### src/rtl/fetch_ctrl_if.sv
// Fetch controller bus bundle: instruction-memory req/ack port, the
// decode-facing valid/ready port, the redirect input and the fault flag.
// master = fetch_ctrl side, slave = memory/decode/branch-unit side.
interface fetch_ctrl_if;
    logic        imem_req;
    logic [31:0] imem_addr;
    logic        imem_ack;
    logic [31:0] imem_rdata;
    logic        if_valid;
    logic [31:0] if_instr;
    logic [31:0] if_pc;
    logic        id_ready;
    logic        redirect_valid;
    logic [31:0] redirect_pc;
    logic        fetch_fault;

    modport master (
        output imem_req, imem_addr, if_valid, if_instr, if_pc, fetch_fault,
        input  imem_ack, imem_rdata, id_ready, redirect_valid, redirect_pc
    );

    modport slave (
        input  imem_req, imem_addr, if_valid, if_instr, if_pc, fetch_fault,
        output imem_ack, imem_rdata, id_ready, redirect_valid, redirect_pc
    );
endinterface

### src/rtl/fetch_ctrl.sv
// Instruction-fetch controller: owns the PC, keeps at most one word request
// outstanding to instruction memory, buffers returned words in a 2-entry
// FIFO feeding decode, and handles redirects (including one that lands while
// a request is still outstanding, which is drained and discarded in FLUSH).
// Optional feature macro: FETCH_MISALIGN_CHECK_EN -- a misaligned redirect
// target raises a sticky fetch_fault and halts fetching until reset.
module fetch_ctrl #(
    parameter logic [31:0] RESET_PC = 32'h0000_0000
) (
    input  logic         clk,
    input  logic         rst,
    fetch_ctrl_if.master bus
);
    typedef enum logic [1:0] {IDLE, REQ, FLUSH} state_t;

    state_t      state_q, state_d;
    logic [31:0] pc_q, pc_d;
    logic [31:0] tgt_q, tgt_d;
    logic [1:0]  cnt_q, cnt_d;
    // Entry 0 is always the head; entry 1 shifts down on pop.
    logic [31:0] pc0_q, pc1_q, ins0_q, ins1_q;

    logic        req;
    logic        push, pop, flush;
    logic        halt;
    logic [1:0]  cnt_after_pop;
    logic [31:0] redir_tgt;

    // The stored PC is always word-aligned, so imem_addr[1:0] stay zero.
    assign redir_tgt = {bus.redirect_pc[31:2], 2'b00};

`ifdef FETCH_MISALIGN_CHECK_EN
    logic fault_q;
    logic misalign;

    assign misalign = bus.redirect_valid & (bus.redirect_pc[1:0] != 2'b00);
    assign halt     = fault_q | misalign;

    // Sticky fault: once set only reset clears it.
    always_ff @(posedge clk or posedge rst) begin
        if (rst) begin
            fault_q <= 1'b0;
        end else if (misalign) begin
            fault_q <= 1'b1;
        end
    end

    assign bus.fetch_fault = fault_q;
`else
    logic [1:0] unused_redirect_lsb;

    assign unused_redirect_lsb = bus.redirect_pc[1:0];
    assign halt                = 1'b0;
    assign bus.fetch_fault     = 1'b0;
`endif

    assign pop           = (cnt_q != 2'd0) & bus.id_ready;
    assign cnt_after_pop = cnt_q - {1'b0, pop};

    // Next-state, PC/target update and FIFO push/flush decisions.
    always_comb begin
        state_d = state_q;
        pc_d    = pc_q;
        tgt_d   = tgt_q;
        req     = 1'b0;
        push    = 1'b0;
        flush   = 1'b0;
        case (state_q)
            IDLE: begin
                if (bus.redirect_valid) begin
                    pc_d  = redir_tgt;
                    flush = 1'b1;
                end else if (!halt && cnt_after_pop != 2'd2) begin
                    state_d = REQ;
                end
            end
            REQ: begin
                req = 1'b1;
                if (bus.imem_ack && bus.redirect_valid) begin
                    // Returned word is wrong-path: drop it and refetch now.
                    flush   = 1'b1;
                    pc_d    = redir_tgt;
                    state_d = halt ? IDLE : REQ;
                end else if (bus.imem_ack) begin
                    push    = 1'b1;
                    pc_d    = pc_q + 32'd4;
                    // Only keep requesting if the FIFO still has room after this push.
                    state_d = (cnt_after_pop == 2'd0) ? REQ : IDLE;
                end else if (bus.redirect_valid) begin
                    // Request still in flight: hold its address until it is acked.
                    flush   = 1'b1;
                    tgt_d   = redir_tgt;
                    state_d = FLUSH;
                end
            end
            FLUSH: begin
                req = 1'b1;
                if (bus.redirect_valid) begin
                    flush = 1'b1;
                    tgt_d = redir_tgt;
                end
                if (bus.imem_ack) begin
                    pc_d    = bus.redirect_valid ? redir_tgt : tgt_q;
                    state_d = halt ? IDLE : REQ;
                end
            end
            default: state_d = IDLE;
        endcase
    end

    assign cnt_d = flush ? 2'd0 : (cnt_q + {1'b0, push} - {1'b0, pop});

    // Control state registers.
    always_ff @(posedge clk or posedge rst) begin
        if (rst) begin
            state_q <= IDLE;
            pc_q    <= RESET_PC;
            tgt_q   <= RESET_PC;
            cnt_q   <= 2'd0;
        end else begin
            state_q <= state_d;
            pc_q    <= pc_d;
            tgt_q   <= tgt_d;
            cnt_q   <= cnt_d;
        end
    end

    // FIFO storage: pop shifts entry 1 down, push lands in the first free slot.
    always_ff @(posedge clk or posedge rst) begin
        if (rst) begin
            pc0_q  <= 32'd0;
            pc1_q  <= 32'd0;
            ins0_q <= 32'd0;
            ins1_q <= 32'd0;
        end else if (!flush) begin
            if (pop) begin
                pc0_q  <= pc1_q;
                ins0_q <= ins1_q;
            end
            if (push) begin
                if (cnt_after_pop == 2'd0) begin
                    pc0_q  <= pc_q;
                    ins0_q <= bus.imem_rdata;
                end else begin
                    pc1_q  <= pc_q;
                    ins1_q <= bus.imem_rdata;
                end
            end
        end
    end

    assign bus.imem_req  = req;
    assign bus.imem_addr = pc_q;
    assign bus.if_valid  = (cnt_q != 2'd0);
    assign bus.if_instr  = ins0_q;
    assign bus.if_pc     = pc0_q;
endmodule

### src/flat_wrapper.sv
// flat-port wrapper written by rule: the top's interface ports become plain ports
module fetch_ctrl_flat 
#(
    parameter logic [31:0] RESET_PC = 32'h0000_0000
)
  (clk, rst, bus_imem_req, bus_imem_addr, bus_if_valid, bus_if_instr, bus_if_pc, bus_fetch_fault, bus_imem_ack, bus_imem_rdata, bus_id_ready, bus_redirect_valid, bus_redirect_pc);
  fetch_ctrl_if bus_i ();
  input  logic clk;
  input  logic rst;
  output wire logic [$bits(bus_i.imem_req)-1:0] bus_imem_req;
  output wire logic [$bits(bus_i.imem_addr)-1:0] bus_imem_addr;
  output wire logic [$bits(bus_i.if_valid)-1:0] bus_if_valid;
  output wire logic [$bits(bus_i.if_instr)-1:0] bus_if_instr;
  output wire logic [$bits(bus_i.if_pc)-1:0] bus_if_pc;
  output wire logic [$bits(bus_i.fetch_fault)-1:0] bus_fetch_fault;
  input wire logic [$bits(bus_i.imem_ack)-1:0] bus_imem_ack;
  input wire logic [$bits(bus_i.imem_rdata)-1:0] bus_imem_rdata;
  input wire logic [$bits(bus_i.id_ready)-1:0] bus_id_ready;
  input wire logic [$bits(bus_i.redirect_valid)-1:0] bus_redirect_valid;
  input wire logic [$bits(bus_i.redirect_pc)-1:0] bus_redirect_pc;
  assign bus_imem_req = bus_i.imem_req;
  assign bus_imem_addr = bus_i.imem_addr;
  assign bus_if_valid = bus_i.if_valid;
  assign bus_if_instr = bus_i.if_instr;
  assign bus_if_pc = bus_i.if_pc;
  assign bus_fetch_fault = bus_i.fetch_fault;
  assign bus_i.imem_ack = bus_imem_ack;
  assign bus_i.imem_rdata = bus_imem_rdata;
  assign bus_i.id_ready = bus_id_ready;
  assign bus_i.redirect_valid = bus_redirect_valid;
  assign bus_i.redirect_pc = bus_redirect_pc;
  fetch_ctrl #(.RESET_PC(RESET_PC)) u_core (.clk(clk), .rst(rst), .bus(bus_i));
endmodule
### config.mk
export PLATFORM = asap7
export DESIGN_NAME = fetch_ctrl_flat
export DESIGN_NICKNAME = d
export VERILOG_FILES = /design/src/rtl/fetch_ctrl_if.sv /design/src/rtl/fetch_ctrl.sv /design/src/flat_wrapper.sv
export SDC_FILE = /design/constraint.sdc
export NUM_CORES = 1
export LEC_CHECK = 0
export BUFFER_PORTS_ARGS = -buffer_cell BUFx2_ASAP7_75t_R
export CORE_ASPECT_RATIO = 0.7
export CORE_MARGIN = 0.75
export CORE_UTILIZATION = 40
export CORNER = TC
export CTS_BUF_LIST = BUFx2_ASAP7_75t_R
export DETAILED_ROUTE_END_ITERATION = 10
export SYNTH_ARGS = -nofsm -noshare
export SYNTH_HDL_FRONTEND = slang
export SYNTH_SLANG_ARGS = --single-unit
### constraint.sdc
# times in ps, capacitances in fF
create_clock -name clk -period 1752 [get_ports clk]
set_clock_uncertainty 20 [all_clocks]
set_input_delay 350.4 -clock clk [delete_from_list [all_inputs] [get_ports clk]]
set_output_delay 350.4 -clock clk [all_outputs]
set_load 0.5 [all_outputs]
# Word level (Yosys, flattened, before mapping)
# Cells that the tools add are included.
[op_classes] n_addsub=4 n_eq_ne=11 n_mux=32 bitwise=3 reduce_logical=12
[op_table] op="$mux 32" n=13
[op_table] op="$pmux 32 s3" n=1
[op_table] op="$pmux 32 s2" n=1
[op_table] op="$add 32x3->32 const B" n=1
[op_table] op="$mux 2" n=7
[op_table] op="$ne 2x2->1 const B" n=6
[op_table] op="$mux 1" n=8
[op_table] op="$reduce_and 4->1" n=2
[op_table] op="$pmux 2 s3" n=1
[op_table] op="$reduce_and 3->1" n=2
[op_table] op="$logic_not 2->1" n=2
[op_table] op="$ne 4x3->1 const B" n=1
[op_table] op="$reduce_bool 2->1" n=2
[op_table] op="$reduce_or 2->1" n=2
[op_table] op="$sub 2x1->2" n=2
[op_table] op="$ne 3x2->1 const B" n=1
[op_table] op="$reduce_bool 3->1" n=1
[op_table] op="$add 2x1->2" n=1
[op_table] op="$eq 2x1->1 const B" n=1
[op_table] op="$eq 2x2->1 const B" n=1
[op_table] op="$ne 2x1->1 const B" n=1
[op_table] op="$not 1->1" n=2
[op_table] op="$pmux 1 s2" n=1
[op_table] op="$and 1x1->1" n=1
[op_table] op="$logic_and 1x1->1" n=1
[word_totals] ff_bits=196 out_inout_bits=99 wordCells=70

# Longest topological paths before layout
# Gate-level depths: netlist of run 1.
[logic_depth] ltp_word=8 ltp_mapped=8 mapped_depth_nobuf=5

# Least setup slack after synthesis of run 1
# OpenSTA, ideal clock, no wires.
[synth_path] kind="input -> register" from="input bus_imem_ack" to="register u_core.pc_q[9] (netlist: u_core.bus.imem_addr[9])" arrival_ps=562.7 t_required_ps=1703.6 setup_slack_ps=1140.9 path_stages=8 path_buffers=4 path_cell_list="BUFx3 > INVx1 > OA21x2 > AO21x1 > BUFx2 > BUFx2 > BUFx4f > OAI22x1"
[synth_between] elab_chain_cells=3 elab_cells_between_ends=6 cone_classes="eq/ne: 2; mux: 2; reduce/logical: 2"
[synth_rtl] item="from (decl)" line_no="flat_wrapper.sv:16" rtl="input wire logic [$bits(bus_i.imem_ack)-1:0] bus_imem_ack;"
[synth_rtl] item="$logic_and 1x1->1" line_no="fetch_ctrl.sv:79" rtl="if (bus.imem_ack && bus.redirect_valid) begin"
[synth_rtl] item="$ne 3x2->1 (no source line) / $mux 32 (equally long branches)"
[synth_rtl] item="$reduce_and 4->1 (no source line) / $pmux 32 s3 (equally long branches)"
[synth_rtl] item="to (signal assigned)" line_no="fetch_ctrl.sv:122" rtl="pc_q <= pc_d;"
[synth_rtl] item="to (decl)" line_no="fetch_ctrl.sv:17" rtl="logic [31:0] pc_q, pc_d;"
# Parallel ways exist; a longest one is shown, timed or not.
# A chain may end at the register's enable or synchronous reset.

# Worst setup path after layout of run 1
[layout_path] from="input bus_redirect_valid" to="register u_core.pc0_q[14] (netlist: u_core.bus.if_pc[14])"
[layout_between] elab_chain_cells=4 elab_cells_between_ends=8 cone_classes="mux: 7; reduce/logical: 1"
[layout_rtl] item="from (decl)" line_no="flat_wrapper.sv:19" rtl="input wire logic [$bits(bus_i.redirect_valid)-1:0] bus_redirect_valid;"
[layout_rtl] item="$mux 1 / $logic_and 1x1->1 (equally long branches)"
[layout_rtl] item="$mux 1 (on tied branches)" line_no="fetch_ctrl.sv:84, fetch_ctrl.sv:79"
[layout_rtl] item="$mux 1 (on tied branches)" line_no="fetch_ctrl.sv:79, fetch_ctrl.sv:68"
[layout_rtl] item="$pmux 1 s2 / $mux 32 (equally long branches)" line_no="fetch_ctrl.sv:68, fetch_ctrl.sv:140"
[layout_rtl] item="to (signal assigned)" line_no="fetch_ctrl.sv:137" rtl="pc0_q <= pc1_q;"
[layout_rtl] item="to (signal assigned)" line_no="fetch_ctrl.sv:142" rtl="pc0_q <= pc_q;"
[layout_rtl] item="to (decl)" line_no="fetch_ctrl.sv:21" rtl="logic [31:0] pc0_q, pc1_q, ins0_q, ins1_q;"
# Parallel ways exist; a longest one is shown, timed or not.

==> metrics.md, run 1 <==
| Metric | Value |
|---|---|
| Clock tree from TritonCTS | `done` |
| Area of the mapped netlist | `155 um2` |
| Iter 0 DRT Violations | `349` |
| Die footprint | `449 um2` |
| Worst vdd ir | `0.819 mV` |
| Worst setup path class | `in2reg` |
| GPL Wtd Cong | `0.540` |
| Skew-Pair Late Insertion Delay | `97 ps` |
| Chip Width | `25.0 um` |
| Core ar. | `381 um2` |
| Relative slew slack | `0.477%` |
| Simple-gate area share of the yosys netlist | `13.0%` |
| Fill count | `1954` |
| Num CTS Buffers | `17` |
| CTS H-Tree Depth | `4` |
| Max cap viols | `0` |
| CP startpoint | `bus_redirect_valid` |
| Fin crit share | `46.2%` |
| Setup WS pre-CTS | `848 ps` |
| #FFs+latches synth | `196` |
| Synth Flop Type | `DFFASRHQNx1` |
| HP Start | `u_core.bus.if_pc[21]` |
| Postcts setup bufs | `0` |
| Layout overhead on the synthesized area | `14.6%` |
| Compound-Gate Fraction of Synth Area | `29.5%` |
| Setup violations, final | `0` |
| Count leader, synth | `DFFASRHQNx1` |
| DRC Markers | `0` |
| XOR/XNOR Fraction of Synth Area | `0.207%` |
| Required time worst endpoint | `1803 ps` |
| Total Wirelength | `3.90 mm` |
| Yosys cell types | `36` |
| Post-route ant nets | `0` |
| DIE HEIGHT | `18.0 um` |
| Worst r2r src | `u_core.state_q[0]` |
| Adder-cell share of the synthesized area | `0%` |
| FMAX | `1230 MHz` |
| Clk buf depth | `2` |
| Crit end category | `register` |
| Ports | `168` |
| CTS Hold Buffers Added | `0` |
| First-pass GRT wire length | `5.85 mm` |
| Ys Warns | `1` |
| Starting Density | `40.6%` |
| Top post-synthesis cells by count | `DFFASRHQNx1, INVx1, NAND2x1` |
| # resized after CTS | `0` |
| Final HPWL from detailed placement | `2.48 mm` |
| Fraction of registers with async set/reset | `100%` |
| Via count | `11.7k` |
| Via density | `7.83` |
| Share of layout cells above drive strength 1 | `24.7%` |
| CTS Sinks | `196` |
| Slew Viols, Final | `0` |
| Worst path arrival time | `861 ps` |
| CP Max Fanout | `35` |
| Root Buffer | `BUFx2` |
| Ant. Diodes | `0` |
| Clock period minus worst slack | `810 ps` |
| Largest family of logic cells by synthesized area | `compound AO/OA/AOI/OAI gates` |
| Cells after Synth | `1061` |
| Synth area leader | `DFFASRHQNx1` |
| Worst-Margin Slew | `318 ps` |
| Post-synthesis sequential area ratio | `48.0%` |
| Top cells by area, synth | `DFFASRHQNx1, AO32x1, NAND2x1` |
| Worst setup SP type | `input pin` |
| NumNets Final | `1431` |
| Mean Syn Cell Area | `0.146 um2` |
| Final Hold Fails | `0` |
| Area occupied by multi-input gates | `66.1 um2` |
| Vias in the first global route | `10.3k` |
| Leak | `106 nW` |
| Power per cell area | `3170 nW/um2` |
| Class of the worst hold path | `reg2reg` |
| Global-route usage over all layers | `10.5%` |
| Seq. cell area | `74.3 um2` |
| Status | `completed` |
| Sum Neg Setup Slack | `0 ps` |
| Area fraction of the dominant cell type after synthesis | `48.0%` |
| RSZ-0062 raised after global routing | `false` |
| Number of buffers inserted by port buffering | `164` |
| Pin count of the biggest net entering global routing | `197` |
| Routed WL per cell | `2.61 um` |
| GRT overflow | `0` |
| Worst-path clk slew | `53 ps` |
| Num rows | `60` |
| Setup WS post-layout | `942 ps` |
| Pre-Repair DR Iteration Count | `4` |
report_power, final:
group | switching [mW] | total (mW) | internal [mW]
Sequential | 0.0517 | 0.268 | 0.216
Clock | 0.0522 | 0.0675 | 0.0154
Combinational | 0.106 | 0.225 | 0.119
Total | 0.210 | 0.561 | 0.351
logic make-up (layout without fill, tap and decap cells):
| logic type | after synthesis | in the layout |
|---|---|---|
| other | 2 | 197 |
| buffers and inverters | 257 | 376 |
| xor gates and xnor gates | 2 | 2 |
| DFF | 196 | 196 |
| AOI/OAI and AO/OA | 382 | 382 |
| and+or+nand+nor | 222 | 222 |
through the flow:
| step | cell area [um2] | std cells | power (mW) | hold WS (ps) | util (%) |
|---|---|---|---|---|---|
| global route | 177 | 1495 | 0.585 | 37.6 | 46.6 |
| global placement | 173 | 1461 | 0.496 | 37.2 | 45.4 |
| CTS | 176 | 1493 | 0.562 | 35.8 | 46.3 |
| floorplan | 163 | 1256 | 0.436 | 35.3 | - |
| finish | 177 | 1495 | 0.561 | 35.5 | 46.6 |
| detailed placement | 173 | 1461 | 0.498 | 37.1 | 45.4 |
cells in the final DEF, fill, tap and decap left out, types with 12 or more instances in the layout:
| cell type | instances |
|---|---|
| OA21x2 | 74 |
| AO22x1 | 47 |
| OR3x1 | 26 |
| AOI22x1 | 46 |
| TIEHIx1 | 196 |
| DFFASRHQNx1 | 196 |
| AO32x1 | 78 |
| AO21x1 | 67 |
| INVx1 | 166 |
| BUFx2 | 181 |
| OA211x2 | 15 |
| OR2x2 | 12 |
| OR4x1 | 14 |
| NAND2x1 | 87 |
| NOR2x1 | 48 |
final timing paths:
kind / end / slack (ps) / cells past startpoint
hold / removal: u_core.bus.if_pc[21] / 36 / 1
setup reg to reg: u_core.bus.if_pc[14] / 1142 / 6
setup / recovery: u_core.bus.if_pc[14] / 942 / 6
min in group asynchronous: u_core.bus.if_instr[28] / 241 / 3
hold reg to reg: u_core.bus.if_pc[21] / 36 / 1
max in group asynchronous: u_core.cnt_q[1] / 1310 / 5
critical path, cell delays in order:
cell	delay [ps]
BUFx2	49
INVx1	82
AO21x2	89
OAI21x1	127
BUFx3	99
AOI22x1	30
cell type report:
cell class | count | area share (%)
tie cells | 197 | 4.86
clock buffers | 17 | 0.700
repair buffers | 177 | 7.88
flip-flops and latches | 196 | 41.9
multi-input cells | 606 | 37.3
clock inverters | 15 | 1.19
inverters | 167 | 4.15
well taps | 120 | 1.98
state kept, by name, summed over array words and instances, names as in the netlist:
register              count
u_core.bus.if_pc         32
u_core.pc1_q             32
u_core.bus.imem_addr     32
u_core.ins1_q            32
u_core.tgt_q             32
u_core.state_q            2
u_core.cnt_q              2
u_core.bus.if_instr      32
metal layers:
metal  wire [um]  track usage (%)  share of wire (%)  vias up
M1             -                -                  -     4138
M2          1650             27.8                 42     6673
M3          1750             18.7                 45      756
M4           387             2.96                9.9      130
M5           108             2.38                2.8        2
M6             0                0                  0        0
M7             0                0                  0        -
Note: power is estimated with default switching activity, not from simulation.
==> run 2, diff against run 1 <==
==> constraint.sdc (replaced) <==
# times in ps, capacitances in fF
create_clock -name clk -period 660 [get_ports clk]
set_clock_uncertainty 20 [all_clocks]
set_input_delay 132 -clock clk [delete_from_list [all_inputs] [get_ports clk]]
set_output_delay 132 -clock clk [all_outputs]
set_load 0.5 [all_outputs]
==> metrics.md, run 2 (synthesis results as in run 1) <==
| Metric | Value |
|---|---|
| NumNets Final | `1435` |
| RSZ-0062 raised after global routing | `false` |
| Sum Neg Setup Slack | `0 ps` |
| Global-route usage over all layers | `10.6%` |
| Clock tree from TritonCTS | `done` |
| Iter 0 DRT Violations | `357` |
| R2r worst-path depth | `7` |
| Crit path buffers/inverters | `2` |
| Relative slew slack | `24.1%` |
| Via density | `7.85` |
| Core ar. | `381 um2` |
| M4 usage | `3.47%` |
| Fill count | `2001` |
| Max cap viols | `0` |
| Worst r2r src | `u_core.state_q[0]` |
| Clk buf depth | `2` |
| GRT overflow | `0` |
| Leak | `106 nW` |
| DP Area | `174 um2` |
| Design area | `176 um2` |
| M3 usage | `18.9%` |
| Final HPWL from detailed placement | `2.58 mm` |
| Worst vdd ir | `2.56 mV` |
| Number of buffers inserted by port buffering | `164` |
| Seq pwr share | `48.2%` |
| Slew Viols, Final | `0` |
| Layout overhead on the synthesized area | `14.1%` |
| Setup violations, final | `0` |
| DRC Markers | `0` |
| Switching share of power | `37.1%` |
| Crit end category | `output port` |
| Worst path cell trace | `INVx1 -> NAND2x1 -> NAND2x1 -> BUFx2` |
| DIE HEIGHT | `18.0 um` |
| FMAX | `1860 MHz` |
| Num rows | `60` |
| CP delay by family, top | `buffers and inverters` |
| Starting Density | `40.6%` |
| Root Buffer | `BUFx2` |
| Via count | `11.8k` |
| Worst-Margin Slew | `243 ps` |
| Final Hold Fails | `0` |
| GPL Wtd Cong | `0.554` |
| # resized after CTS | `0` |
| Sw power | `0.548 mW` |
| Power per cell area | `8370 nW/um2` |
| Num CTS Buffers | `17` |
| Pin count of the biggest net entering global routing | `98` |
| Post-route ant nets | `0` |
| Share of layout cells above drive strength 1 | `24.8%` |
| Most used cell, CP | `NAND2x1` |
| Most frequent cells in the layout | `DFFASRHQNx1, TIEHIx1, BUFx2` |
| Worst setup path class | `reg2out` |
| Clock share of power | `11.3%` |
| CTS Hold Buffers Added | `0` |
| CTS H-Tree Depth | `4` |
| Pre-Repair DR Iteration Count | `4` |
| Slowest CP cell | `DFFASRHQNx1` |
| GR peak layer | `M2` |
| Comb power frac | `40.5%` |
| Hold path depth | `2` |
| Total Wirelength | `3.93 mm` |
| M2 usage | `27.9%` |
| Vias in the first global route | `10.4k` |
| CTS Sinks | `196` |
| First-pass GRT wire length | `5.95 mm` |
| CP Max Fanout | `17` |
| Worst path arrival time | `386 ps` |
| Ant. Diodes | `0` |
| Status | `completed` |
| Fin crit share | `81.5%` |
| Die footprint | `449 um2` |
| Worst-path clk slew | `56 ps` |
| Postcts setup bufs | `0` |
| Ports | `168` |
| Skew-Pair Late Insertion Delay | `96 ps` |
| Routed WL per cell | `2.62 um` |
| RR Endpoint | `u_core.pc1_q[17]` |
| Int Pwr | `0.929 mW` |
| Reg-to-reg slack, setup | `173 ps` |
| Class of the worst hold path | `in2reg` |
| HP Start | `bus_imem_rdata[19]` |
| Chip Width | `25.0 um` |
| CP max stage delay | `105 ps` |
| Clock period minus worst slack | `538 ps` |
| Required time worst endpoint | `508 ps` |
| Hold worst-path end | `u_core.ins1_q[19]` |
| Worst setup SP type | `register` |
[run 2: changes by cell type in the layout (fill, tap and decap cells not counted)]
cell          change
BUFx6f            +5
INVx8             -2
INVx3             +1
INVx6             +1
INVx2             -1
BUFx24            -2
CKINVDCx6p67      +1
BUFx10            +1
BUFx2             +2
INVx5             -1
CKINVDCx5p33      -3
[run 2: area by class of cell]
class | instances | area [um2] | area share [%]
multi-input combinational | 606 | 66.1 | 37.4
inverter | 167 | 7.36 | 4.17
sequential | 196 | 74.3 | 42.1
clock inverter | 11 | 1.22 | 0.694
tie | 197 | 8.62 | 4.88
timing repair buffer | 181 | 14.0 | 7.95
clock buffer | 19 | 1.39 | 0.785
tap | 120 | 3.50 | 1.98
[run 2: per-stage QoR]
step                setup slack (ps)  hold WS, ps  power (mW)  util [%]  cells
floorplan                        248         35.3        1.16         -   1256
global placement                 136         37.1        1.32      45.7   1467
detailed placement               135         37.1        1.32      45.7   1467
CTS                              120         21.7        1.48      46.4   1497
global route                     103         15.8        1.54      46.4   1497
finish                           122         28.7        1.48      46.4   1497
[run 2: power groups by stage]
| stage | Combinational (mW) | Sequential (mW) | Clock [mW] |
|---|---|---|---|
| finish | 0.599 | 0.711 | 0.166 |
| CTS | 0.602 | 0.711 | 0.170 |
| floorplan | 0.461 | 0.695 | 0 |
| global route | 0.637 | 0.724 | 0.180 |
| global placement | 0.595 | 0.723 | 0 |
| detailed placement | 0.599 | 0.725 | 0 |
[run 2: worst max path at each step]
stage | startpoint | to | slack [ps] | cells past startpoint
6_report | u_core.state_q[0] | bus_imem_req | 122 | 4
2_1_floorplan | rst | u_core.bus.if_instr[0] | 248 | 1
4_1_cts | u_core.state_q[0] | bus_imem_req | 120 | 4
3_3_place_gp | bus_redirect_valid | u_core.bus.imem_addr[11] | 136 | 6
5_1_grt | u_core.state_q[0] | bus_imem_req | 103 | 4
3_5_place_dp | bus_redirect_valid | u_core.bus.imem_addr[11] | 135 | 6
[run 2: per-layer routing]
| metal | up-vias | routed length, um |
|---|---|---|
| M5 | 0 | 125 |
| M3 | 841 | 1720 |
| M4 | 142 | 415 |
| M7 | - | 0 |
| M2 | 6631 | 1660 |
| M6 | 0 | 0 |
| M1 | 4144 | - |
[run 2: worst reg2reg max path, stage delays in order, from the launching register on]
cell and delay (ps):
DFFASRHQNx1 105, BUFx3 56, AO21x1 47, OR3x1 48
OR2x2 71, BUFx3 65, NAND2x1 37, OA21x2 24
==> run 3, diff against run 2 <==
==> constraint.sdc (replaced) <==
# times in ps, capacitances in fF
create_clock -name clk -period 506 [get_ports clk]
set_clock_uncertainty 20 [all_clocks]
set_input_delay 101.2 -clock clk [delete_from_list [all_inputs] [get_ports clk]]
set_output_delay 101.2 -clock clk [all_outputs]
set_load 0.5 [all_outputs]
==> metrics.md, run 3 (synthesis results as in run 1) <==
| Metric | Value |
|---|---|
| Status | `completed` |
| Post-route ant nets | `0` |
| Num CTS Buffers | `17` |
| M3 WL | `1.77 mm` |
| Share of layout cells above drive strength 1 | `29.0%` |
| Setup violations, final | `0` |
| M2 WL | `1.64 mm` |
| Worst setup path class | `reg2out` |
| DRC Markers | `0` |
| First-pass GRT wire length | `6.00 mm` |
| Pre-Repair DR Iteration Count | `4` |
| Root Buffer | `BUFx2` |
| CP Max Fanout | `17` |
| CTS Sinks | `196` |
| Clock period minus worst slack | `481 ps` |
| Ant. Diodes | `0` |
| FMAX | `2080 MHz` |
| RSZ-0062 raised after global routing | `false` |
| Iter 0 DRT Violations | `341` |
| Chip Width | `25.0 um` |
| Relative slew slack | `10.1%` |
| Clk buf depth | `2` |
| Worst path arrival time | `360 ps` |
| Slew Viols, Final | `0` |
| CTS H-Tree Depth | `4` |
| Most frequent cells in the layout | `BUFx2, DFFASRHQNx1, TIEHIx1` |
| Commonest non-fill, non-tap cell in the layout | `BUFx2` |
| Total Wirelength | `3.94 mm` |
| Power per cell area | `10700 nW/um2` |
| Setup WS pre-CTS | `66.3 ps` |
| Clock tree from TritonCTS | `done` |
| GRT overflow | `0` |
| Sum Neg Setup Slack | `0 ps` |
| DIE HEIGHT | `18.0 um` |
| Class of the worst hold path | `in2async` |
| Area occupied by multi-input gates | `66.1 um2` |
| Crit end category | `output port` |
| Setup WS post-layout | `24.8 ps` |
| Required time worst endpoint | `385 ps` |
| Post-route total power | `1.96 mW` |
| Pin count of the biggest net entering global routing | `88` |
| Global-route usage over all layers | `10.7%` |
| Layout overhead on the synthesized area | `18.7%` |
| Worst-path clk slew | `58 ps` |
| Core ar. | `381 um2` |
| Starting Density | `40.6%` |
| Leak | `113 nW` |
| NumNets Final | `1512` |
| Final HPWL from detailed placement | `2.65 mm` |
| Die footprint | `449 um2` |
| M4 routed WL | `437 um` |
| Seq. cell area | `74.3 um2` |
| Worst setup SP type | `register` |
| Vias in the first global route | `10.8k` |
| Fill count | `2004` |
| Via density | `7.80` |
| Via count | `12.3k` |
| Final Hold Fails | `0` |
| Skew-Pair Late Insertion Delay | `96 ps` |
| GPL Wtd Cong | `0.557` |
| Ports | `168` |
| Fin crit share | `95.1%` |
| Worst vdd ir | `3.33 mV` |
| Routed WL per cell | `2.50 um` |
| Number of buffers inserted by port buffering | `164` |
| Worst-Margin Slew | `288 ps` |
| Max cap viols | `0` |
| Num rows | `60` |
==> run 3: cell types whose count changed in the layout (fill, tap and decap cells not counted), sizes merged <==
cell and change:
BUF +77, CKINVDC +4, INV -2
==> run 3: what timing repair did <==
item,4_1_cts,5_1_grt
setup buffers,0,0
gates resized for setup,1,0
hold buffers,57,6
setup endpoints to repair,1,0
endpoints found under the hold margin,57,6
==> run 3: final cells by class <==
cell class	instances	share of cell area, %
tie	197	4.69
clock inverter	13	1.34
inverter	167	4.02
multi-input combinational	606	36.0
clock buffer	19	0.754
timing repair buffer	258	10.8
sequential	196	40.5
tap	120	1.91
==> run 3: report_power, final <==
| part | switching [mW] | internal, mW | leakage [nW] |
|---|---|---|---|
| Sequential | 0.181 | 0.749 | 35.5 |
| Combinational | 0.371 | 0.423 | 74.6 |
| Clock | 0.182 | 0.0569 | 3.07 |
| Total | 0.734 | 1.23 | 113 |
==> run 3: worst paths after layout <==
kind / startpoint / end / slack [ps] / cells after the start
min: rst / u_core.bus.if_instr[30] / 8 / 3
max in group asynchronous: rst / u_core.ins1_q[4] / 277 / 4
min reg2reg: u_core.tgt_q[1] / u_core.bus.imem_addr[1] / 35 / 1
min in group clk: bus_redirect_pc[2] / u_core.tgt_q[2] / 12 / 4
max reg2reg: u_core.state_q[0] / u_core.bus.if_pc[15] / 74 / 6
max: u_core.state_q[0] / bus_imem_req / 25 / 4
==> run 3: metal layers <==
layer,up-vias,GRT usage [%],part of all wire [%]
M7,-,0,0
M6,0,0,0
M5,0,1.93,2.5
M4,145,2.76,11
M3,929,19.6,45
M2,6911,28.3,42
M1,4300,-,-
==> run 3: metrics by stage <==
| stage | hold WS, ps | utilization, % | area (um2) | instances |
|---|---|---|---|---|
| global placement | 37.0 | 46.0 | 175 | 1481 |
| CTS | 0.0970 | 48.1 | 183 | 1570 |
| floorplan | 35.3 | - | 163 | 1256 |
| finish | 8.33 | 48.3 | 184 | 1576 |
| global route | 0.476 | 48.3 | 184 | 1576 |
| detailed placement | 37.3 | 46.0 | 175 | 1481 |
==> run 3: worst max-delay path: stages, from the launching register on <==
cell,delay (ps)
DFFASRHQNx1,114
INVx2,60
NAND2x1,35
NAND2x1,30
BUFx2,24
